This design was run with a modified .lib file in place of the original IHP SG13G2 PDK's. Gate delays, capacitances and power were changed (see the excerpt below), so these are not the results of the original IHP SG13G2. The PDK's .lef, .gds and wire RC files are unchanged.

$ cat config.mk
export PLATFORM = ihp-sg13g2
export DESIGN_NAME = lif_param_loader
export DESIGN_NICKNAME = d
export VERILOG_FILES = /design/src/rtl/lif_cfg_pkg.sv /design/src/rtl/lif_cfg_watchdog.sv /design/src/rtl/lif_param_loader.sv
export SDC_FILE = /design/constraint.sdc
export NUM_CORES = 1
export LEC_CHECK = 0
export BUFFER_PORTS_ARGS = -buffer_cell sg13g2_buf_2
export CELL_PAD_IN_SITES_DETAIL_PLACEMENT = 0
export CELL_PAD_IN_SITES_GLOBAL_PLACEMENT = 1
export CORE_ASPECT_RATIO = 1.25
export CORE_UTILIZATION = 48
export CTS_CLUSTER_DIAMETER = 60
export DETAILED_ROUTE_END_ITERATION = 12
export LIB_FILES = /design/modified/sg13g2_stdcell_typ_1p20V_25C.lib
export PLACE_DENSITY = 0.78
export RECOVER_POWER = 25
export SYNTH_ARGS = -nofsm -noshare
export SYNTH_HDL_FRONTEND = slang
export SYNTH_SLANG_ARGS = --single-unit
$ cat constraint.sdc
create_clock -name clk -period 2.1 [get_ports clk]
set_clock_uncertainty 0.05 [all_clocks]
set_input_delay 0.315 -clock clk [delete_from_list [all_inputs] [get_ports clk]]
set_output_delay 0.315 -clock clk [all_outputs]
set_load 0.02 [all_outputs]
$ cat src/rtl/lif_cfg_pkg.sv
// Shared constants and types for the LIF neuron configuration path.
// The neuron top level and the config test harness import this package too.
package lif_cfg_pkg;

    typedef enum logic [1:0] {
        IDLE  = 2'd0,
        LOAD  = 2'd1,
        CHECK = 2'd2
    } cfg_state_e;

    localparam logic [2:0] IDX_WEIGHT = 3'd0;
    localparam logic [2:0] IDX_LEAK1  = 3'd1;
    localparam logic [2:0] IDX_LEAK2  = 3'd2;
    localparam logic [2:0] IDX_THRESH = 3'd3;
    localparam logic [2:0] IDX_CYCLES = 3'd4;
    localparam logic [2:0] IDX_CSUM   = 3'd5;

    localparam int unsigned CFG_PAYLOAD_LEN = 5;

    typedef struct packed {
        logic [2:0] weight;
        logic [7:0] leak_rate_1;
        logic [7:0] leak_rate_2;
        logic [7:0] threshold;
        logic [3:0] leak_cycles_1;
        logic [3:0] leak_cycles_2;
    } lif_params_t;

    // Index of the final byte of a frame, which depends on checksum presence.
    function automatic logic [2:0] last_index(input bit csum_en);
        return csum_en ? IDX_CSUM : IDX_CYCLES;
    endfunction

endpackage

$ cat src/rtl/lif_cfg_watchdog.sv
// 8-bit inactivity timer: counts run cycles, clears on demand, and pulses
// timeout_o on the run cycle that brings the count to TIMEOUT_CYCLES.
module lif_cfg_watchdog #(
    parameter int unsigned TIMEOUT_CYCLES = 255
) (
    input  logic clk,
    input  logic reset,
    input  logic clear_i,
    input  logic run_i,
    output logic timeout_o
);

    localparam logic [7:0] LIMIT = 8'(TIMEOUT_CYCLES - 1);

    logic [7:0] timer_q;
    logic [7:0] timer_d;

    always_comb begin
        timer_d = timer_q;
        if (clear_i) begin
            timer_d = '0;
        end else if (run_i) begin
            timer_d = timer_q + 8'd1;
        end
    end

    always_ff @(posedge clk) begin
        if (reset) begin
            timer_q <= '0;
        end else begin
            timer_q <= timer_d;
        end
    end

    assign timeout_o = run_i && !clear_i && (timer_q == LIMIT);

endmodule

$ cat src/rtl/lif_param_loader.sv
// Byte-serial loader for the dual-leak LIF neuron: frames a parameter set,
// verifies its XOR checksum and commits it atomically to the active bank.
module lif_param_loader
    import lif_cfg_pkg::*;
#(
    parameter bit          CHECKSUM_EN    = 1'b1,
    parameter int unsigned TIMEOUT_CYCLES = 255
) (
    input  logic       clk,
    input  logic       reset,
    input  logic       cfg_start,
    input  logic [7:0] cfg_data,
    input  logic       cfg_valid,
    output logic       cfg_ready,
    output logic [2:0] weight_a,
    output logic [7:0] leak_rate_1,
    output logic [7:0] leak_rate_2,
    output logic [7:0] threshold,
    output logic [3:0] leak_cycles_1,
    output logic [3:0] leak_cycles_2,
    output logic       params_ready,
    output logic       cfg_error,
    output logic       busy
);

    localparam logic [2:0] LAST_IDX = last_index(CHECKSUM_EN);

    cfg_state_e  state_q,  state_d;
    logic [2:0]  idx_q,    idx_d;
    logic [7:0]  xor_q,    xor_d;
    logic [7:0]  csum_q,   csum_d;
    lif_params_t shadow_q, shadow_d;
    lif_params_t active_q, active_d;
    logic        ready_q,  ready_d;
    logic        err_q,    err_d;

    logic hs;
    logic wd_clear;
    logic wd_run;
    logic wd_timeout;

    assign cfg_ready = (state_q == LOAD);
    assign hs        = cfg_valid && cfg_ready;

    // A start pulse in LOAD restarts the frame, so it also restarts the idle timer.
    assign wd_clear = (state_q != LOAD) || cfg_start || hs;
    assign wd_run   = !wd_clear;

    lif_cfg_watchdog #(
        .TIMEOUT_CYCLES(TIMEOUT_CYCLES)
    ) u_watchdog (
        .clk      (clk),
        .reset    (reset),
        .clear_i  (wd_clear),
        .run_i    (wd_run),
        .timeout_o(wd_timeout)
    );

    always_comb begin
        state_d  = state_q;
        idx_d    = idx_q;
        xor_d    = xor_q;
        csum_d   = csum_q;
        shadow_d = shadow_q;
        active_d = active_q;
        ready_d  = ready_q;
        err_d    = err_q;

        unique case (state_q)
            IDLE: begin
                if (cfg_start) begin
                    state_d = LOAD;
                    idx_d   = '0;
                    xor_d   = '0;
                end
            end

            LOAD: begin
                if (cfg_start) begin
                    idx_d = '0;
                    xor_d = '0;
                end else if (hs) begin
                    unique case (idx_q)
                        IDX_WEIGHT: shadow_d.weight      = cfg_data[2:0];
                        IDX_LEAK1:  shadow_d.leak_rate_1 = cfg_data;
                        IDX_LEAK2:  shadow_d.leak_rate_2 = cfg_data;
                        IDX_THRESH: shadow_d.threshold   = cfg_data;
                        IDX_CYCLES: begin
                            shadow_d.leak_cycles_1 = cfg_data[3:0];
                            shadow_d.leak_cycles_2 = cfg_data[7:4];
                        end
                        default:    csum_d = cfg_data;
                    endcase
                    if (idx_q != IDX_CSUM) begin
                        xor_d = xor_q ^ cfg_data;
                    end
                    if (idx_q == LAST_IDX) begin
                        state_d = CHECK;
                    end else begin
                        idx_d = idx_q + 3'd1;
                    end
                end else if (wd_timeout) begin
                    err_d   = 1'b1;
                    state_d = IDLE;
                end
            end

            CHECK: begin
                if (!CHECKSUM_EN || (csum_q == xor_q)) begin
                    active_d = shadow_q;
                    ready_d  = 1'b1;
                    err_d    = 1'b0;
                end else begin
                    err_d = 1'b1;
                end
                state_d = IDLE;
            end

            default: state_d = IDLE;
        endcase
    end

    always_ff @(posedge clk) begin
        if (reset) begin
            state_q  <= IDLE;
            idx_q    <= '0;
            xor_q    <= '0;
            csum_q   <= '0;
            shadow_q <= '0;
            active_q <= '0;
            ready_q  <= 1'b0;
            err_q    <= 1'b0;
        end else begin
            state_q  <= state_d;
            idx_q    <= idx_d;
            xor_q    <= xor_d;
            csum_q   <= csum_d;
            shadow_q <= shadow_d;
            active_q <= active_d;
            ready_q  <= ready_d;
            err_q    <= err_d;
        end
    end

    assign weight_a      = active_q.weight;
    assign leak_rate_1   = active_q.leak_rate_1;
    assign leak_rate_2   = active_q.leak_rate_2;
    assign threshold     = active_q.threshold;
    assign leak_cycles_1 = active_q.leak_cycles_1;
    assign leak_cycles_2 = active_q.leak_cycles_2;
    assign params_ready  = ready_q;
    assign cfg_error     = err_q;
    assign busy          = (state_q != IDLE);

endmodule

$ cat ihp-sg13g2_excerpts/config.mk
# Some lines of ihp-sg13g2/config.mk
# A value set with ?= is a default, which the design's own settings replace.
export DONT_USE_CELLS += \
sg13g2_lgcp_1 \
sg13g2_sighold \
sg13g2_slgcp_1 \
sg13g2_dfrbp_2
export IO_PLACER_V ?= Metal2
export IO_PLACER_H ?= Metal3
export CORE_MARGIN ?= 17.5
export PLACE_DENSITY ?= 0.65
export MIN_ROUTING_LAYER    ?= Metal2
export MAX_ROUTING_LAYER    ?= Metal5
$ cat ihp-sg13g2_excerpts/tech.lef
# Some lines of ihp-sg13g2/lef/sg13g2_tech.lef
LAYER Metal2
  TYPE ROUTING ;
  DIRECTION VERTICAL ;
  PITCH 0.48 ;
  WIDTH 0.20 ;
END Metal2
LAYER Metal3
  TYPE ROUTING ;
  DIRECTION HORIZONTAL ;
  PITCH 0.42 ;
  WIDTH 0.20 ;
END Metal3
LAYER Metal4
  TYPE ROUTING ;
  DIRECTION VERTICAL ;
  PITCH 0.48 ;
  WIDTH 0.20 ;
END Metal4
LAYER Metal5
  TYPE ROUTING ;
  DIRECTION HORIZONTAL ;
  PITCH 0.42 ;
  WIDTH 0.20 ;
END Metal5
# Some lines of ihp-sg13g2/lef/sg13g2_stdcell.lef
SITE CoreSite
  CLASS CORE ;
  SIZE 0.48 BY 3.78 ;
END CoreSite
$ cat ihp-sg13g2_excerpts/setRC.tcl
# Some lines of ihp-sg13g2/setRC.tcl
# kohm/um and pF/um, for estimates until the routed wires are extracted.
set_layer_rc -layer Metal2 -resistance 2.53519E-03 -capacitance 1.69121E-04
set_layer_rc -layer Metal3 -resistance 1.54329E-03 -capacitance 1.82832E-04
set_layer_rc -layer Metal4 -resistance 6.31424E-04 -capacitance 1.66454E-04
set_layer_rc -layer Metal5 -resistance 6.84051E-04 -capacitance 8.57431E-05
set_wire_rc -signal -resistance 2.07259E-03 -capacitance 1.73072E-04
set_wire_rc -clock -resistance 2.48603E-03 -capacitance 1.44812E-04
$ cat ihp-sg13g2_excerpts/modified/cells.lib
/* Modified .lib (not the original IHP SG13G2 values) */
/* Excerpt of the modified library that the flow read. It holds, for a selection of cell families,
   the type with the most total area after synthesis (run 1). It also covers part of the worst setup
   path after synthesis (run 1). Delay tables are given for some arcs of that path, cut to the rows
   and columns near its slews and loads. Further tables are examples, with their first few index
   points only. Everything else is left out. */
/* /design/modified/sg13g2_stdcell_typ_1p20V_25C.lib (modified) */
library (sg13g2_stdcell_typ_1p20V_25C) {
  delay_model : table_lookup;
  capacitive_load_unit (1,pf);
  leakage_power_unit : "1pW";
  time_unit : "1ns";
  voltage_unit : "1V";
  nom_voltage : 1.2;
  power_lut_template (POWER_7x7ds1) {
    variable_1 : input_transition_time;
    variable_2 : total_output_net_capacitance;
  }
  lu_table_template (TIMING_DELAY_7x7ds1) {
    variable_1 : input_net_transition;
    variable_2 : total_output_net_capacitance;
  }
  power_lut_template (passive_POWER_7x1ds1) {
    variable_1 : input_transition_time;
  }
  cell (sg13g2_a21oi_1) {
    area : 9.072;
    cell_leakage_power : 130.504;
    pin (Y) {
      direction : "output";
      function : "!((A1*A2)+B1)";
      max_capacitance : 0.3;
    }
    pin (A1) {
      direction : "input";
      capacitance : 0.00298378;
      rise_capacitance : 0.00295606;
      fall_capacitance : 0.0030115;
    }
    pin (A2) {
      direction : "input";
      capacitance : 0.003019;
      rise_capacitance : 0.00306486;
      fall_capacitance : 0.00297313;
    }
    pin (B1) {
      direction : "input";
      capacitance : 0.00284951;
      rise_capacitance : 0.00291931;
      fall_capacitance : 0.00277971;
    }
  }
  cell (sg13g2_a21oi_2) {
    area : 14.5152;
    pin (Y) {
      direction : "output";
      function : "!((A1*A2)+B1)";
      max_capacitance : 0.6;
      timing () {
        related_pin : "A2";
        timing_sense : negative_unate;
        timing_type : combinational;
        cell_fall (TIMING_DELAY_7x7ds1) {
          index_1 ("0.0186, 0.0966");
          index_2 ("0.001, 0.0468, 0.078");
          values ( \
            "0.0496846, 0.168268, 0.246519", \
            "0.0838146, 0.213881, 0.292752" \
          );
        }
      }
    }
    pin (A1) {
      direction : "input";
      capacitance : 0.00575491;
      rise_capacitance : 0.00570053;
      fall_capacitance : 0.00580928;
    }
    pin (A2) {
      direction : "input";
      capacitance : 0.00601948;
      rise_capacitance : 0.00610965;
      fall_capacitance : 0.00592931;
    }
    pin (B1) {
      direction : "input";
      capacitance : 0.00558371;
      rise_capacitance : 0.00572383;
      fall_capacitance : 0.00544357;
    }
  }
  cell (sg13g2_and2_1) {
    area : 9.072;
    cell_leakage_power : 114.216;
    pin (X) {
      direction : "output";
      function : "(A*B)";
      max_capacitance : 0.3;
      timing () {
        related_pin : "A";
        timing_sense : positive_unate;
        timing_type : combinational;
        cell_rise (TIMING_DELAY_7x7ds1) {
          index_1 ("0.0186, 0.0966");
          index_2 ("0.001, 0.0234");
          values ( \
            "0.0583418, 0.118872", \
            "0.0866687, 0.148056" \
          );
        }
      }
    }
    pin (A) {
      direction : "input";
      capacitance : 0.00292394;
      rise_capacitance : 0.00292603;
      fall_capacitance : 0.00292185;
    }
    pin (B) {
      direction : "input";
      capacitance : 0.00291654;
      rise_capacitance : 0.00297792;
      fall_capacitance : 0.00285515;
    }
  }
  cell (sg13g2_buf_1) {
    area : 7.2576;
    cell_leakage_power : 93.7694;
    pin (X) {
      direction : "output";
      function : "A";
      max_capacitance : 0.3;
    }
    pin (A) {
      direction : "input";
      capacitance : 0.00251236;
      rise_capacitance : 0.00254493;
      fall_capacitance : 0.0024798;
    }
  }
  cell (sg13g2_buf_8) {
    area : 23.5872;
    pin (X) {
      direction : "output";
      function : "A";
      max_capacitance : 2.4;
      timing () {
        related_pin : "A";
        timing_sense : positive_unate;
        timing_type : combinational;
        cell_rise (TIMING_DELAY_7x7ds1) {
          index_1 ("0.3294, 0.6408");
          index_2 ("0.001, 0.1872");
          values ( \
            "0.190767, 0.290516", \
            "0.251576, 0.363175" \
          );
        }
        cell_fall (TIMING_DELAY_7x7ds1) {
          index_1 ("0.0186, 0.0966");
          index_2 ("0.001, 0.1872");
          values ( \
            "0.0781706, 0.159444", \
            "0.124246, 0.207019" \
          );
        }
      }
    }
    pin (A) {
      direction : "input";
      capacitance : 0.00950802;
      rise_capacitance : 0.00966682;
      fall_capacitance : 0.00934922;
    }
  }
  cell (sg13g2_dfrbpq_1) {
    area : 48.9888;
    cell_leakage_power : 362.466;
    pin (Q) {
      direction : "output";
      function : "IQ";
      max_capacitance : 0.3;
      timing () {
        related_pin : "CLK";
        timing_sense : non_unate;
        timing_type : rising_edge;
        cell_rise (TIMING_DELAY_7x7ds1) {
          index_1 ("0.0186, 0.0966");
          index_2 ("0.001, 0.0234");
          values ( \
            "0.228216, 0.323472", \
            "0.283069, 0.379165" \
          );
        }
      }
    }
    pin (CLK) {
      direction : "input";
      capacitance : 0.00254811;
      rise_capacitance : 0.0027318;
      fall_capacitance : 0.00233379;
      internal_power () {
        rise_power (passive_POWER_7x1ds1) {
          index_1 ("0.0186, 0.0966, 0.174");
          values ( \
            "0.00773276, 0.00746235, 0.00748083" \
          );
        }
      }
    }
    pin (D) {
      direction : "input";
      capacitance : 0.00130605;
      rise_capacitance : 0.00129677;
      fall_capacitance : 0.00131534;
    }
    pin (RESET_B) {
      direction : "input";
      capacitance : 0.00467973;
      rise_capacitance : 0.00468886;
      fall_capacitance : 0.00467211;
    }
    ff (IQ,IQN) {
      clear : "RESET_B'";
      clocked_on : "CLK";
      next_state : "D";
    }
  }
  cell (sg13g2_inv_1) {
    area : 5.4432;
    cell_leakage_power : 61.7431;
    pin (Y) {
      direction : "output";
      function : "!(A)";
      max_capacitance : 0.3;
      timing () {
        related_pin : "A";
        timing_sense : negative_unate;
        timing_type : combinational;
        cell_rise (TIMING_DELAY_7x7ds1) {
          index_1 ("0.0186, 0.0966, 0.174");
          index_2 ("0.001, 0.0234");
          values ( \
            "0.0267341, 0.110366", \
            "0.0517834, 0.165593", \
            "0.0642971, 0.209339" \
          );
        }
      }
    }
    pin (A) {
      direction : "input";
      capacitance : 0.00298215;
      rise_capacitance : 0.00303597;
      fall_capacitance : 0.00292834;
    }
  }
  cell (sg13g2_mux2_1) {
    area : 18.144;
    cell_leakage_power : 322.704;
    pin (X) {
      direction : "output";
      function : "(!S*A0)+(S*A1)";
      max_capacitance : 0.3;
      timing () {
        related_pin : "A0";
        timing_sense : positive_unate;
        timing_type : combinational;
        cell_rise (TIMING_DELAY_7x7ds1) {
          index_1 ("0.0186, 0.0966, 0.174");
          index_2 ("0.001, 0.0234, 0.039");
          values ( \
            "0.114311, 0.216491, 0.280719", \
            "0.165695, 0.268357, 0.332724", \
            "0.200662, 0.304616, 0.36919" \
          );
        }
      }
      internal_power () {
        related_pin : "S";
        rise_power (POWER_7x7ds1) {
          index_1 ("0.0186, 0.0966, 0.174");
          index_2 ("0.001, 0.0234, 0.039");
          values ( \
            "0.00880447, 0.00917365, 0.00920032", \
            "0.00871587, 0.00906633, 0.00912298", \
            "0.0086856, 0.00896739, 0.00902714" \
          );
        }
      }
    }
    pin (A0) {
      direction : "input";
      capacitance : 0.00233566;
      rise_capacitance : 0.00237133;
      fall_capacitance : 0.00229999;
    }
    pin (A1) {
      direction : "input";
      capacitance : 0.00242307;
      rise_capacitance : 0.0024586;
      fall_capacitance : 0.00238755;
    }
    pin (S) {
      direction : "input";
      capacitance : 0.00424226;
      rise_capacitance : 0.00428114;
      fall_capacitance : 0.00420339;
    }
  }
  cell (sg13g2_nand2_1) {
    area : 7.2576;
    cell_leakage_power : 64.9965;
    pin (Y) {
      direction : "output";
      function : "!(A*B)";
      max_capacitance : 0.3;
    }
    pin (A) {
      direction : "input";
      capacitance : 0.00297251;
      rise_capacitance : 0.00301547;
      fall_capacitance : 0.00292955;
    }
    pin (B) {
      direction : "input";
      capacitance : 0.00306746;
      rise_capacitance : 0.00318891;
      fall_capacitance : 0.00294601;
    }
  }
  cell (sg13g2_nand2b_1) {
    area : 9.072;
    pin (Y) {
      direction : "output";
      function : "!(!A_N*B)";
      max_capacitance : 0.3;
      timing () {
        related_pin : "A_N";
        timing_sense : positive_unate;
        timing_type : combinational;
        cell_rise (TIMING_DELAY_7x7ds1) {
          index_1 ("0.0186, 0.0966");
          index_2 ("0.001, 0.0234, 0.039");
          values ( \
            "0.0552153, 0.124617, 0.170749", \
            "0.0905676, 0.160574, 0.206905" \
          );
        }
      }
    }
    pin (A_N) {
      direction : "input";
      capacitance : 0.00230945;
      rise_capacitance : 0.00234026;
      fall_capacitance : 0.00227863;
    }
    pin (B) {
      direction : "input";
      capacitance : 0.00311613;
      rise_capacitance : 0.00323802;
      fall_capacitance : 0.00299425;
    }
  }
  cell (sg13g2_nand2b_2) {
    area : 14.5152;
    pin (Y) {
      direction : "output";
      function : "!(!A_N*B)";
      max_capacitance : 0.6;
      timing () {
        related_pin : "A_N";
        timing_sense : positive_unate;
        timing_type : combinational;
        cell_fall (TIMING_DELAY_7x7ds1) {
          index_1 ("0.0186, 0.0966");
          index_2 ("0.001, 0.0468, 0.078");
          values ( \
            "0.0892664, 0.199527, 0.270272", \
            "0.12973, 0.240229, 0.311065" \
          );
        }
      }
    }
    pin (A_N) {
      direction : "input";
      capacitance : 0.00226567;
      rise_capacitance : 0.00229905;
      fall_capacitance : 0.0022323;
    }
    pin (B) {
      direction : "input";
      capacitance : 0.00578413;
      rise_capacitance : 0.00587963;
      fall_capacitance : 0.00568863;
    }
  }
  cell (sg13g2_nor2b_1) {
    area : 9.072;
    cell_leakage_power : 82.0625;
    pin (Y) {
      direction : "output";
      function : "!(A+!B_N)";
      max_capacitance : 0.3;
      internal_power () {
        related_pin : "B_N";
        rise_power (POWER_7x7ds1) {
          index_1 ("0.0186, 0.0966, 0.174");
          index_2 ("0.001, 0.0234, 0.039");
          values ( \
            "0.00331804, 0.00344523, 0.00343615", \
            "0.00324227, 0.00340508, 0.00347632", \
            "0.00321691, 0.00336645, 0.00337164" \
          );
        }
      }
    }
    pin (A) {
      direction : "input";
      capacitance : 0.00274807;
      rise_capacitance : 0.00281754;
      fall_capacitance : 0.00267861;
    }
    pin (B_N) {
      direction : "input";
      capacitance : 0.00212997;
      rise_capacitance : 0.00215836;
      fall_capacitance : 0.0021016;
    }
  }
  cell (sg13g2_nor4_2) {
    area : 21.7728;
    pin (Y) {
      direction : "output";
      function : "!(A+B+C+D)";
      max_capacitance : 0.6;
      timing () {
        related_pin : "C";
        timing_sense : negative_unate;
        timing_type : combinational;
        cell_rise (TIMING_DELAY_7x7ds1) {
          index_1 ("0.0186, 0.0966, 0.174");
          index_2 ("0.001, 0.0468");
          values ( \
            "0.143639, 0.575414", \
            "0.180809, 0.616428", \
            "0.205796, 0.65456" \
          );
        }
      }
    }
    pin (A) {
      direction : "input";
      capacitance : 0.00541335;
      rise_capacitance : 0.00535081;
      fall_capacitance : 0.00547588;
    }
    pin (B) {
      direction : "input";
      capacitance : 0.00537413;
      rise_capacitance : 0.00535782;
      fall_capacitance : 0.00539043;
    }
    pin (C) {
      direction : "input";
      capacitance : 0.00533174;
      rise_capacitance : 0.00535814;
      fall_capacitance : 0.00530533;
    }
    pin (D) {
      direction : "input";
      capacitance : 0.00520193;
      rise_capacitance : 0.00537556;
      fall_capacitance : 0.0050283;
    }
  }
  cell (sg13g2_o21ai_1) {
    area : 9.072;
    cell_leakage_power : 86.1152;
    pin (Y) {
      direction : "output";
      function : "!((A1+A2)*B1)";
      max_capacitance : 0.3;
      timing () {
        related_pin : "A1";
        timing_sense : negative_unate;
        timing_type : combinational;
        cell_rise (TIMING_DELAY_7x7ds1) {
          index_1 ("0.0186, 0.0966, 0.174");
          index_2 ("0.001, 0.0234");
          values ( \
            "0.078873, 0.26388", \
            "0.112511, 0.302118", \
            "0.134383, 0.334843" \
          );
        }
      }
    }
    pin (A1) {
      direction : "input";
      capacitance : 0.00374242;
      rise_capacitance : 0.00384524;
      fall_capacitance : 0.0036396;
    }
    pin (A2) {
      direction : "input";
      capacitance : 0.00370807;
      rise_capacitance : 0.00391557;
      fall_capacitance : 0.00350056;
    }
    pin (B1) {
      direction : "input";
      capacitance : 0.00356269;
      rise_capacitance : 0.00366258;
      fall_capacitance : 0.0034628;
    }
  }
  cell (sg13g2_or4_1) {
    area : 14.5152;
    cell_leakage_power : 117.904;
    pin (X) {
      direction : "output";
      function : "(A+B+C+D)";
      max_capacitance : 0.3;
      timing () {
        related_pin : "A";
        timing_sense : positive_unate;
        timing_type : combinational;
        cell_rise (TIMING_DELAY_7x7ds1) {
          index_1 ("0.0186, 0.0966, 0.174");
          index_2 ("0.001, 0.0234, 0.039");
          values ( \
            "0.0763315, 0.155026, 0.204955", \
            "0.125012, 0.203533, 0.253479", \
            "0.158651, 0.238568, 0.288332" \
          );
        }
      }
    }
    pin (A) {
      direction : "input";
      capacitance : 0.0024067;
      rise_capacitance : 0.00241895;
      fall_capacitance : 0.00239445;
    }
    pin (B) {
      direction : "input";
      capacitance : 0.00232235;
      rise_capacitance : 0.00235499;
      fall_capacitance : 0.00228972;
    }
    pin (C) {
      direction : "input";
      capacitance : 0.00229188;
      rise_capacitance : 0.00233929;
      fall_capacitance : 0.00224448;
    }
    pin (D) {
      direction : "input";
      capacitance : 0.00221553;
      rise_capacitance : 0.00231251;
      fall_capacitance : 0.00211855;
    }
  }
  cell (sg13g2_tiehi) {
    area : 7.2576;
    cell_leakage_power : 54.0015;
    pin (L_HI) {
      direction : "output";
      function : "1";
    }
  }
  cell (sg13g2_xor2_1) {
    area : 14.5152;
    cell_leakage_power : 151.55;
    pin (X) {
      direction : "output";
      function : "(A^B)";
      max_capacitance : 0.3;
      timing () {
        related_pin : "A";
        timing_sense : non_unate;
        timing_type : combinational;
        cell_rise (TIMING_DELAY_7x7ds1) {
          index_1 ("0.0186, 0.0966, 0.174");
          index_2 ("0.001, 0.0234");
          values ( \
            "0.0734077, 0.238334", \
            "0.109175, 0.279709", \
            "0.131062, 0.314538" \
          );
        }
      }
    }
    pin (A) {
      direction : "input";
      capacitance : 0.00551546;
      rise_capacitance : 0.0055811;
      fall_capacitance : 0.0054498;
    }
    pin (B) {
      direction : "input";
      capacitance : 0.00493019;
      rise_capacitance : 0.0050081;
      fall_capacitance : 0.00485227;
    }
  }
}
(results with the modified .lib)
**Use of the excerpt's cells after synthesis (run 1)**

Instances and area:

| library cell | count | area (um2) |
|---|---|---|
| dfrbpq_1 | 101 | 4947.9 |
| mux2_1 | 44 | 798.3 |
| nor2b_1 | 71 | 644.1 |
| nand2_1 | 80 | 580.6 |
| a21oi_1 | 48 | 435.5 |
| buf_1 | 26 | 188.7 |
| buf_8 | 7 | 165.1 |
| xor2_1 | 10 | 145.2 |
| nand2b_1 | 15 | 136.1 |
| and2_1 | 10 | 90.7 |
| nor4_2 | 4 | 87.1 |
| inv_1 | 6 | 32.7 |
| or4_1 | 2 | 29.0 |
| a21oi_2 | 1 | 14.5 |
| nand2b_2 | 1 | 14.5 |
| o21ai_1 | 1 | 9.1 |
| tiehi | 1 | 7.3 |
| other types (13) | 67 | 649.6 |
| all cells | 495 | 8975.8 |

**Cell delays on the worst setup path before layout (run 1)**

No wires, ideal clock.

- Path kind: input -> register
- Input arrival: 0.3150 ns

Arcs:

| library cell | arc | transitions | slew at the input (ns) | output load (pF) | arc delay (ns) | output arrival (ns) |
|---|---|---|---|---|---|---|
| buf_8 | A to X | fall to fall | 0.0000 | 0.0217 | 0.0762 | 0.3912 |
| nand2b_2 | A_N to Y | fall to fall | 0.0286 | 0.0094 | 0.1146 | 0.5057 |
| buf_8 | A to X | fall to fall | 0.0463 | 0.0284 | 0.1066 | 0.6123 |
| nor4_2 | C to Y | fall to rise | 0.0336 | 0.0237 | 0.3652 | 0.9775 |
| buf_8 | A to X | rise to rise | 0.4044 | 0.0302 | 0.2215 | 1.1990 |
| nand2b_1 | A_N to Y | rise to rise | 0.0560 | 0.0061 | 0.0881 | 1.2871 |
| a21oi_2 | A2 to Y | rise to fall | 0.0453 | 0.0013 | 0.0622 | 1.3493 |

- Arrival: 1.3493 ns
- Required time: 1.8569 ns
- Slack: 0.5076 ns

(results with the modified .lib)
==> flow_summary_export.csv, run 1 <==
group,metric,value,unit
run_status,outcome,"finished, violations left",
route,wire_per_inst,21.79,um
sta,whs,0.1420,ns
clock_tree,cts_sinks,101,
synth,synth_area,0.008976,mm^2
synth,yosysMostFrequentCell,"dfrbpq_1",
finish,regArea,0.004948,mm^2
sta,finalCriticalPeriod,1.942,ns
synth,syn_inst,495,
finish,n_antenna_cell,0,
global_route,grt_pass1_wl,24.24,mm
clock_tree,cts_hold_buf,0,
synth,synth_seq_area_share,0.5512,
route,vias,3570,
place,portBuffers,50,
finish,drive_gt1_frac,0.06452,
die,core-area,0.01843,mm^2
route,drc,0,
setup_path,start_kind,"flip-flop",
sta,drv_slew,0,
synth,synth.top_cells.by_area,"dfrbpq_1 55%, mux2_1 8.9%, nor2b_1 7.2%",
clock_tree,clk_pin_slew,0.04,ns
clock_tree,htree_levels,4,
synth,avgSynthCellArea,18.13,um^2
setup_path,end_kind,"output port",
die,die_h,187.9,um
die,die_area,0.02956,mm^2
global_route,grt_pass1_vias,3763,
synth,yosys_warnings,1,
die,fp.dieW,157.3,um
clock_tree,cts_root_buf,"buf_8",
hold_path,hold_path_depth,2,
finish,final_util,0.5924,
finish,multi_input_area,0.003607,mm^2
setup_path,worstPathArrival,1.58,ns
sta,drv_fanout,1,
clock_tree,cts_resized,0,
run_status,violations,"fanout limit",
clock_tree,postCtsSetupBuffers,0,
route,wirelength,14.86,mm
sta,final-hold-violation-count,0,
sta,period_share,0.9249,
synth,synth_cell_types,30,
synth,synthFlopType,"dfrbpq_1",
global_route,overflow,0,
die,start_util,0.4869,
route,drt_iter0_markers,141,
synth,synth_top_cell_area_share,0.5512,
clock_tree,cts_tree,"built",
power_and_ir_drop,power_density,313.3,mW/mm^2
clock_tree,cts.path.max_buffers,2,
setup_path,worstSetupPathType,"flip-flop to output port",
sta,rsz0062_at_grt,"no",
run,max_cap_viol_count,0,
sta,finalSetupTns,0,ns
power_and_ir_drop,peakVddDrop,4.253,mV
global_route,grt_antenna_before_repair,0,
sta,relSlewSlack,0.8032,
power_and_ir_drop,p_leak,0.4663,uW
synth,yosys-top-cells-count,"101 x dfrbpq_1, 80 x nand2_1, 71 x nor2b_1",
place,place_congestion,0.4878,
setup_path,r2r_cells,5,
sta,setup_viol_count_final,0,
route,first_pass_iters,4,
setup_path,crit_required,1.74,ns
route,detail-route-antenna-nets,0,
synth,yosysTopAreaCell,"dfrbpq_1",
global_route,grt_start_max_net_pins,17,
synth,ys_ff_latch,101,
hold_path,min_path_type,"primary input to flip-flop",
sta,tightest_slew,0.4934,ns
finish,n_fill_cell,1011,
setup_path,crit_fanout,8,
finish,area_delta_synth_final,21.67,%
clock_tree,clk_latency,0.40,ns
clock_tree,numCtsBuffers,17,
die,nWellTaps,0,
route,avgViaCountPerCell,5.235,
die,pin_count,51,
place,hpwlAfterDp,11.49,mm
sta,fmax,0.5149,GHz
global_route,grt.total_usage,0.07144,
die,rows,40,
finish,nNetsFinal,685,
-- critical path: stages (launching register included) --
cell and delay (ns):
dfrbpq_1 0.36, nand2b_1 0.16, buf_1 0.24, inv_1 0.22, buf_2 0.19
-- sequential cells by signal (all words and copies together), names as in the netlist --
name	cells
leak_rate_2	8
u_watchdog.timer_q	8
threshold	8
shadow_q	35
idx_q	3
leak_rate_1	8
params_ready	1
cfg_error	1
state_q	2
xor_q	8
csum_q	8
weight_a	3
leak_cycles_2	4
leak_cycles_1	4
-- placed cells by master, fill, tap and decap left out, types with 2 or more instances in the layout --
| cell | n |
|---|---|
| a21o_1 | 2 |
| a21oi_1 | 48 |
| and2_1 | 10 |
| and4_1 | 3 |
| buf_1 | 85 |
| buf_16 | 16 |
| buf_2 | 18 |
| buf_8 | 4 |
| dfrbpq_1 | 101 |
| inv_1 | 6 |
| mux2_1 | 44 |
| nand2_1 | 80 |
| nand2b_1 | 15 |
| nand3_1 | 12 |
| nand3b_1 | 2 |
| nand4_1 | 4 |
| nor2_1 | 20 |
| nor2b_1 | 71 |
| nor3_1 | 11 |
| nor4_1 | 2 |
| nor4_2 | 4 |
| or4_1 | 2 |
| tiehi | 101 |
| xnor2_1 | 5 |
| xor2_1 | 10 |
-- worst paths after layout --
check | startpoint | slack (ns) | endpoint
worst max-delay path | state_q[1]$_SDFFE_PP0P_ | 0.16 | cfg_ready
worst min-delay path | reset | 0.14 | shadow_q[12]$_SDFFE_PP0P_
worst max register to register | xor_q[3]$_SDFFE_PP0P_ | 0.19 | leak_cycles_1[2]$_SDFFE_PP0P_
worst min register to register | shadow_q[11]$_SDFFE_PP0P_ | 0.37 | shadow_q[11]$_SDFFE_PP0P_
-- area by class of cell --
| class | count | area share |
|---|---|---|
| Sequential cell | 101 | 0.4531 |
| Multi-Input combinational cell | 351 | 0.3303 |
| Tie cell | 101 | 0.06712 |
| Timing Repair Buffer | 95 | 0.07061 |
| Clock buffer | 28 | 0.07593 |
| Inverter | 6 | 0.002991 |
-- where the power goes --
part / internal [uW] / total, uW / switching (uW)
clock: 910 / 1480 / 565
combinational: 29.1 / 114 / 84.6
sequential: 1830 / 1830 / 6.16
total: 2770 / 3420 / 656
-- cells by family (layout without fill, tap and decap cells) --
| group | Yosys count | after routing | share of synthesized area |
|---|---|---|---|
| muxes | 44 | 44 | 0.08894 |
| DFF | 101 | 101 | 0.5512 |
| xor gates and xnor gates | 15 | 15 | 0.02426 |
| AOI/OAI and AO/OA | 53 | 53 | 0.05559 |
| other | 1 | 101 | 0.0008086 |
| buffers and inverters | 42 | 129 | 0.04609 |
| and+or+nand+nor | 239 | 239 | 0.2331 |
-- stage by stage --
stage / cell area (um^2) / setup WS (ns) / std cells / power (uW)
detailed placement: 10150 / 0.2012 / 654 / 1966
global placement: 10150 / 0.2861 / 654 / 1965
global route: 10920 / 0.0008461 / 682 / 3548
finish: 10920 / 0.1578 / 682 / 3422
CTS: 10980 / 0.1521 / 682 / 3458
floorplan: 9702 / 0.5076 / 595 / 1928
-- per-layer routing --
layer / up-vias / wire (um) / GRT usage
Metal2: 1571 / 8657 / 0.1855
Metal1: 1982 / - / -
Metal5: - / 0 / 0
Metal4: 0 / 51 / 0.0002951
Metal3: 17 / 6149 / 0.1070
Power figures use the tool's default switching activity.
==> run 2: changes to the inputs <==
==> constraint.sdc (replaced) <==
create_clock -name clk -period 2 [get_ports clk]
set_clock_uncertainty 0.05 [all_clocks]
set_input_delay 0.3 -clock clk [delete_from_list [all_inputs] [get_ports clk]]
set_output_delay 0.3 -clock clk [all_outputs]
set_load 0.02 [all_outputs]
(results with the modified .lib)
==> flow_summary_export.csv, run 2 (same netlist as run 1, synthesis figures left out) <==
group,metric,value,unit
run_status,outcome,"finished, violations left",
run_status,violations,"fanout limit",
global_route,grt.total_usage,0.07197,
die,pin_count,51,
sta,fmax,0.5335,GHz
sta,tightest_slew,0.4738,ns
route,vias,3556,
finish,layout_common_cells,"101 x dfrbpq_1, 101 x tiehi, 80 x nand2_1, 76 x buf_1, 71 x nor2b_1",
sta,finalSetupTns,0,ns
global_route,grt_pass1_wl,24.06,mm
setup_path,crit_required,1.65,ns
sta,whs,0.1159,ns
global_route,grt_start_max_net_pins,17,
route,wirelength,15.29,mm
clock_tree,cts_root_buf,"buf_8",
setup_path,max_stage_delay,0.33,ns
finish,drive_gt1_frac,0.07386,
sta,drv_slew,0,
finish,largest_register_ffs,35,
global_route,overflow,0,
die,start_util,0.4869,
clock_tree,clk_pin_slew,0.04,ns
setup_path,end_kind,"output port",
route,first_pass_iters,4,
finish,area_delta_synth_final,21.27,%
clock_tree,cts.path.max_buffers,2,
hold_path,hold_path_depth,2,
global_route,grt_pass1_vias,3724,
route,wl_metal3,5.975,mm
run,max_cap_viol_count,0,
finish,nNetsFinal,680,
finish,n_antenna_cell,0,
sta,rsz0062_at_grt,"no",
die,die_area,0.02956,mm^2
place,hpwlAfterDp,11.73,mm
route,drc,0,
die,fp.dieW,157.3,um
sta,setup_viol_count_final,0,
setup_path,crit_path_cell_trace,"inv_1, buf_1, buf_1, nand2_1, buf_2",
route,wl_metal2,8.958,mm
setup_path,start_kind,"flip-flop",
setup_path,crit_fanout,8,
setup_path,cp_slowest_cell,"dfrbpq_1",
place,place_congestion,0.4815,
sta,period_share,0.9373,
setup_path,r2r_cells,5,
setup_path,worstPathArrival,1.52,ns
power_and_ir_drop,p_leak,0.4642,uW
power_and_ir_drop,peakVddDrop,3.896,mV
place,portBuffers,50,
route,avgViaCountPerCell,5.253,
clock_tree,postCtsSetupBuffers,0,
route,wire_per_inst,22.58,um
die,die_h,187.9,um
route,detail-route-antenna-nets,0,
sta,drv_fanout,1,
die,rows,40,
clock_tree,clk_latency,0.40,ns
die,core-area,0.01843,mm^2
power_and_ir_drop,power_density,331.6,mW/mm^2
setup_path,crit_top_cell,"buf_1",
route,wl_metal4,351,um
hold_path,min_path_type,"primary input to flip-flop",
clock_tree,cts_sinks,101,
sta,relSlewSlack,0.8110,
sta,final-hold-violation-count,0,
die,nWellTaps,0,
clock_tree,cts_tree,"built",
setup_path,worstSetupPathType,"flip-flop to output port",
finish,final_util,0.5905,
sta,finalCriticalPeriod,1.875,ns
finish,regMostFlops,"shadow_q",
clock_tree,numCtsBuffers,17,
global_route,grt_antenna_before_repair,0,
setup_path,rrSetupSlack,0.16,ns
clock_tree,htree_levels,4,
route,drt_iter0_markers,135,
## run 2: what timing repair did
item | in CTS | in global routing
resized for setup | 0 | 2
endpoints found under the setup margin | 0 | 30
endpoints found under the hold margin | 0 | 0
hold buffers | 0 | 0
## run 2: area by class of cell
cell class	instances	area, um^2
Multi-Input combinational cell	351	3623
Sequential cell	101	4948
Clock buffer	28	829.2
Inverter	6	32.66
Timing Repair Buffer	90	718.5
Tie cell	101	733.0
Fill cell	1031	7550
## run 2: routing by layer
layer	GRT usage	vias up	share of wire
Metal5	0	-	0
Metal3	0.1022	60	0.39
Metal1	-	1969	-
Metal2	0.1940	1527	0.59
Metal4	0	0	0.023
## run 2: path summary, 6_finish.rpt
kind,startpoint,end
setup / recovery,state_q[1]$_SDFFE_PP0P_,busy
hold / removal,reset,shadow_q[10]$_SDFFE_PP0P_
setup reg to reg,xor_q[3]$_SDFFE_PP0P_,leak_rate_2[3]$_SDFFE_PP0P_
hold reg to reg,shadow_q[13]$_SDFFE_PP0P_,shadow_q[13]$_SDFFE_PP0P_
## run 2: critical path, delay by kind of cell, from the launching register on
family                 cells  cell delay [ns]
buffers and inverters      4             0.69
AND/OR/NAND/NOR            1             0.10
flip-flops                 1             0.33
## run 2: power by group
| group | internal, uW | switching, uW |
|---|---|---|
| registers | 1920 | 6.66 |
| clock network | 956 | 606 |
| logic | 32.5 | 90.7 |
| total | 2910 | 703 |
## run 2: metrics by stage
stage                     instances  setup slack, ns  power (uW)  instance area, um^2
after floorplan                 595           0.4191        2024                 9702
after global placement          649           0.1343        2065                10100
after detailed placement        649          0.07407        2067                10100
after CTS                       677          0.02071        3634                10930
after global routing            677          0.02269        3735                10880
final                           677           0.1255        3609                10880
==> run 3: changes to the inputs <==
--- a/config.mk
+++ b/config.mk
@@ -13,6 +13,7 @@
 export CTS_CLUSTER_DIAMETER = 60
 export DETAILED_ROUTE_END_ITERATION = 12
 export LIB_FILES = /design/modified/sg13g2_stdcell_typ_1p20V_25C.lib
+export MAX_ROUTING_LAYER = Metal4
 export PLACE_DENSITY = 0.78
 export RECOVER_POWER = 25
 export SYNTH_ARGS = -nofsm -noshare
(results with the modified .lib)
==> flow_summary_export.csv, run 3 (same netlist as run 1, synthesis figures left out) <==
group,metric,value,unit
route,detail-route-antenna-nets,0,
global_route,grt.total_usage,0.09881,
global_route,grt_use_metal4,0,
global_route,gr-usage-metal3,0.1037,
power_and_ir_drop,p_leak,0.4646,uW
setup_path,r2r_cells,5,
die,start_util,0.4869,
sta,relSlewSlack,0.8134,
global_route,overflow,0,
finish,n_fill_cell,1029,
sta,whs,0.1136,ns
power_and_ir_drop,power_frac_comb,0.034,
power_and_ir_drop,p_switching,704.7,uW
setup_path,start_kind,"flip-flop",
die,nWellTaps,0,
power_and_ir_drop,p_int,2906,uW
place,place_area,0.01010,mm^2
clock_tree,clk_pin_slew,0.04,ns
finish,regMostFlops,"shadow_q",
route,avgViaCountPerCell,5.301,
setup_path,crit_fanout,6,
global_route,grt_use_metal2,0.1916,
finish,drive_gt1_frac,0.07386,
finish,largest_register_ffs,35,
setup_path,crit_path_cell_trace,"nand2b_2, buf_1, inv_1, buf_2",
setup_path,end_kind,"output port",
finish,layout_common_cells,"101 x dfrbpq_1, 101 x tiehi, 80 x nand2_1, 76 x buf_1, 71 x nor2b_1",
sta,rsz0062_at_grt,"no",
clock_tree,htree_levels,4,
power_and_ir_drop,peakVddDrop,3.896,mV
setup_path,rrSetupSlack,0.16,ns
sta,tightest_slew,0.4679,ns
route,vias,3589,
place,portBuffers,50,
sta,setup_viol_count_final,0,
clock_tree,cts_root_buf,"buf_8",
power_and_ir_drop,p_seq_frac,0.533,
die,die_area,0.02956,mm^2
die,rows,40,
finish,final_cell_area,0.01088,mm^2
clock_tree,numCtsBuffers,17,
finish,n_antenna_cell,0,
setup_path,rr_endpoint,"leak_rate_2[3]$_SDFFE_PP0P_",
hold_path,min_path_type,"primary input to flip-flop",
sta,final-hold-violation-count,0,
setup_path,worstPathArrival,1.54,ns
clock_tree,cts.path.max_buffers,2,
setup_path,reg2reg_from,"xor_q[3]$_SDFFE_PP0P_",
finish,nNetsFinal,680,
die,core-area,0.01843,mm^2
clock_tree,postCtsSetupBuffers,0,
sta,fmax,0.5298,GHz
power_and_ir_drop,power_density,331.7,mW/mm^2
clock_tree,cts_tree,"built",
setup_path,cp_slowest_cell,"dfrbpq_1",
run,max_cap_viol_count,0,
run_status,violations,"fanout limit",
global_route,top_usage_layer,"Metal2",
setup_path,endpoint,"cfg_ready",
route,drc,0,
finish,area_delta_synth_final,21.27,%
route,first_pass_iters,4,
route,wirelength,15.26,mm
sta,drv_slew,0,
sta,finalCriticalPeriod,1.887,ns
setup_path,max_stage_delay,0.34,ns
power_and_ir_drop,p_clk_frac,0.433,
global_route,grt_pass1_wl,24.15,mm
setup_path,crit_path_start,"state_q[1]$_SDFFE_PP0P_",
place,place_congestion,0.5958,
global_route,grt_start_max_net_pins,17,
global_route,grt_antenna_before_repair,0,
setup_path,worstSetupPathType,"flip-flop to output port",
sta,finalSetupTns,0,ns
route,wire_per_inst,22.55,um
die,pin_count,51,
power_and_ir_drop,switching_share,0.1952,
die,die_h,187.9,um
run_status,outcome,"finished, violations left",
clock_tree,cts_sinks,101,
route,drt_iter0_markers,162,
place,hpwlAfterDp,11.73,mm
setup_path,crit_required,1.65,ns
clock_tree,clk_latency,0.40,ns
global_route,grt_pass1_vias,3737,
die,fp.dieW,157.3,um
sta,period_share,0.9437,
sta,drv_fanout,1,
run 3: worst min path at each step:
stage,start,slack [ns],to,cells after the start
2_1_floorplan,shadow_q[0]$_SDFFE_PP0P_,0.34,shadow_q[0]$_SDFFE_PP0P_,2
3_3_place_gp,shadow_q[5]$_SDFFE_PP0P_,0.35,shadow_q[5]$_SDFFE_PP0P_,2
3_5_place_dp,shadow_q[13]$_SDFFE_PP0P_,0.35,shadow_q[13]$_SDFFE_PP0P_,2
4_1_cts,reset,0.11,shadow_q[10]$_SDFFE_PP0P_,2
5_1_grt,reset,0.12,shadow_q[10]$_SDFFE_PP0P_,2
6_report,reset,0.11,shadow_q[10]$_SDFFE_PP0P_,2
run 3: power by group through the flow:
| stage | clock network (uW) | registers (uW) | logic (uW) |
|---|---|---|---|
| global route | 1670 | 1920 | 140 |
| finish | 1560 | 1920 | 123 |
| floorplan | 0 | 1950 | 78.7 |
| detailed placement | 0 | 1950 | 119 |
| global placement | 0 | 1950 | 118 |
| CTS | 1590 | 1920 | 120 |
run 3: per-stage QoR:
stage / cells / setup WS, ns / utilization / power (uW)
after detailed placement: 649 / 0.07407 / 0.5480 / 2067
after global routing: 677 / 0.01124 / 0.5905 / 3735
final: 677 / 0.1125 / 0.5905 / 3611
after floorplan: 595 / 0.4191 / - / 2024
after CTS: 677 / 0.02071 / 0.5930 / 3634
after global placement: 649 / 0.1343 / 0.5480 / 2065
run 3: what timing repair did:
| action | CTS | global route |
|---|---|---|
| hold buffers | 0 | 0 |
| endpoints found under the setup margin | 0 | 33 |
| gates resized for setup | 0 | 2 |
run 3: final cells by class:
class	count	area, um^2	area share
Sequential cell	101	4948	0.4546
Timing Repair Buffer	90	718.5	0.06601
Tie cell	101	733.0	0.06734
Clock buffer	28	829.2	0.07618
Inverter	6	32.66	0.003000
Multi-Input combinational cell	351	3623	0.3329
run 3: per-layer routing:
layer	routed length (um)	share of wire	vias up
Metal1	-	-	1965
Metal3	6013	0.39	73
Metal4	429	0.028	0
Metal5	0	0	-
Metal2	8821	0.58	1551
run 3: critical path: cells and delay by family (launching register included):
family	cells	cell delay, ns
simple gates	1	0.22
flops	1	0.34
buf+inv	3	0.58
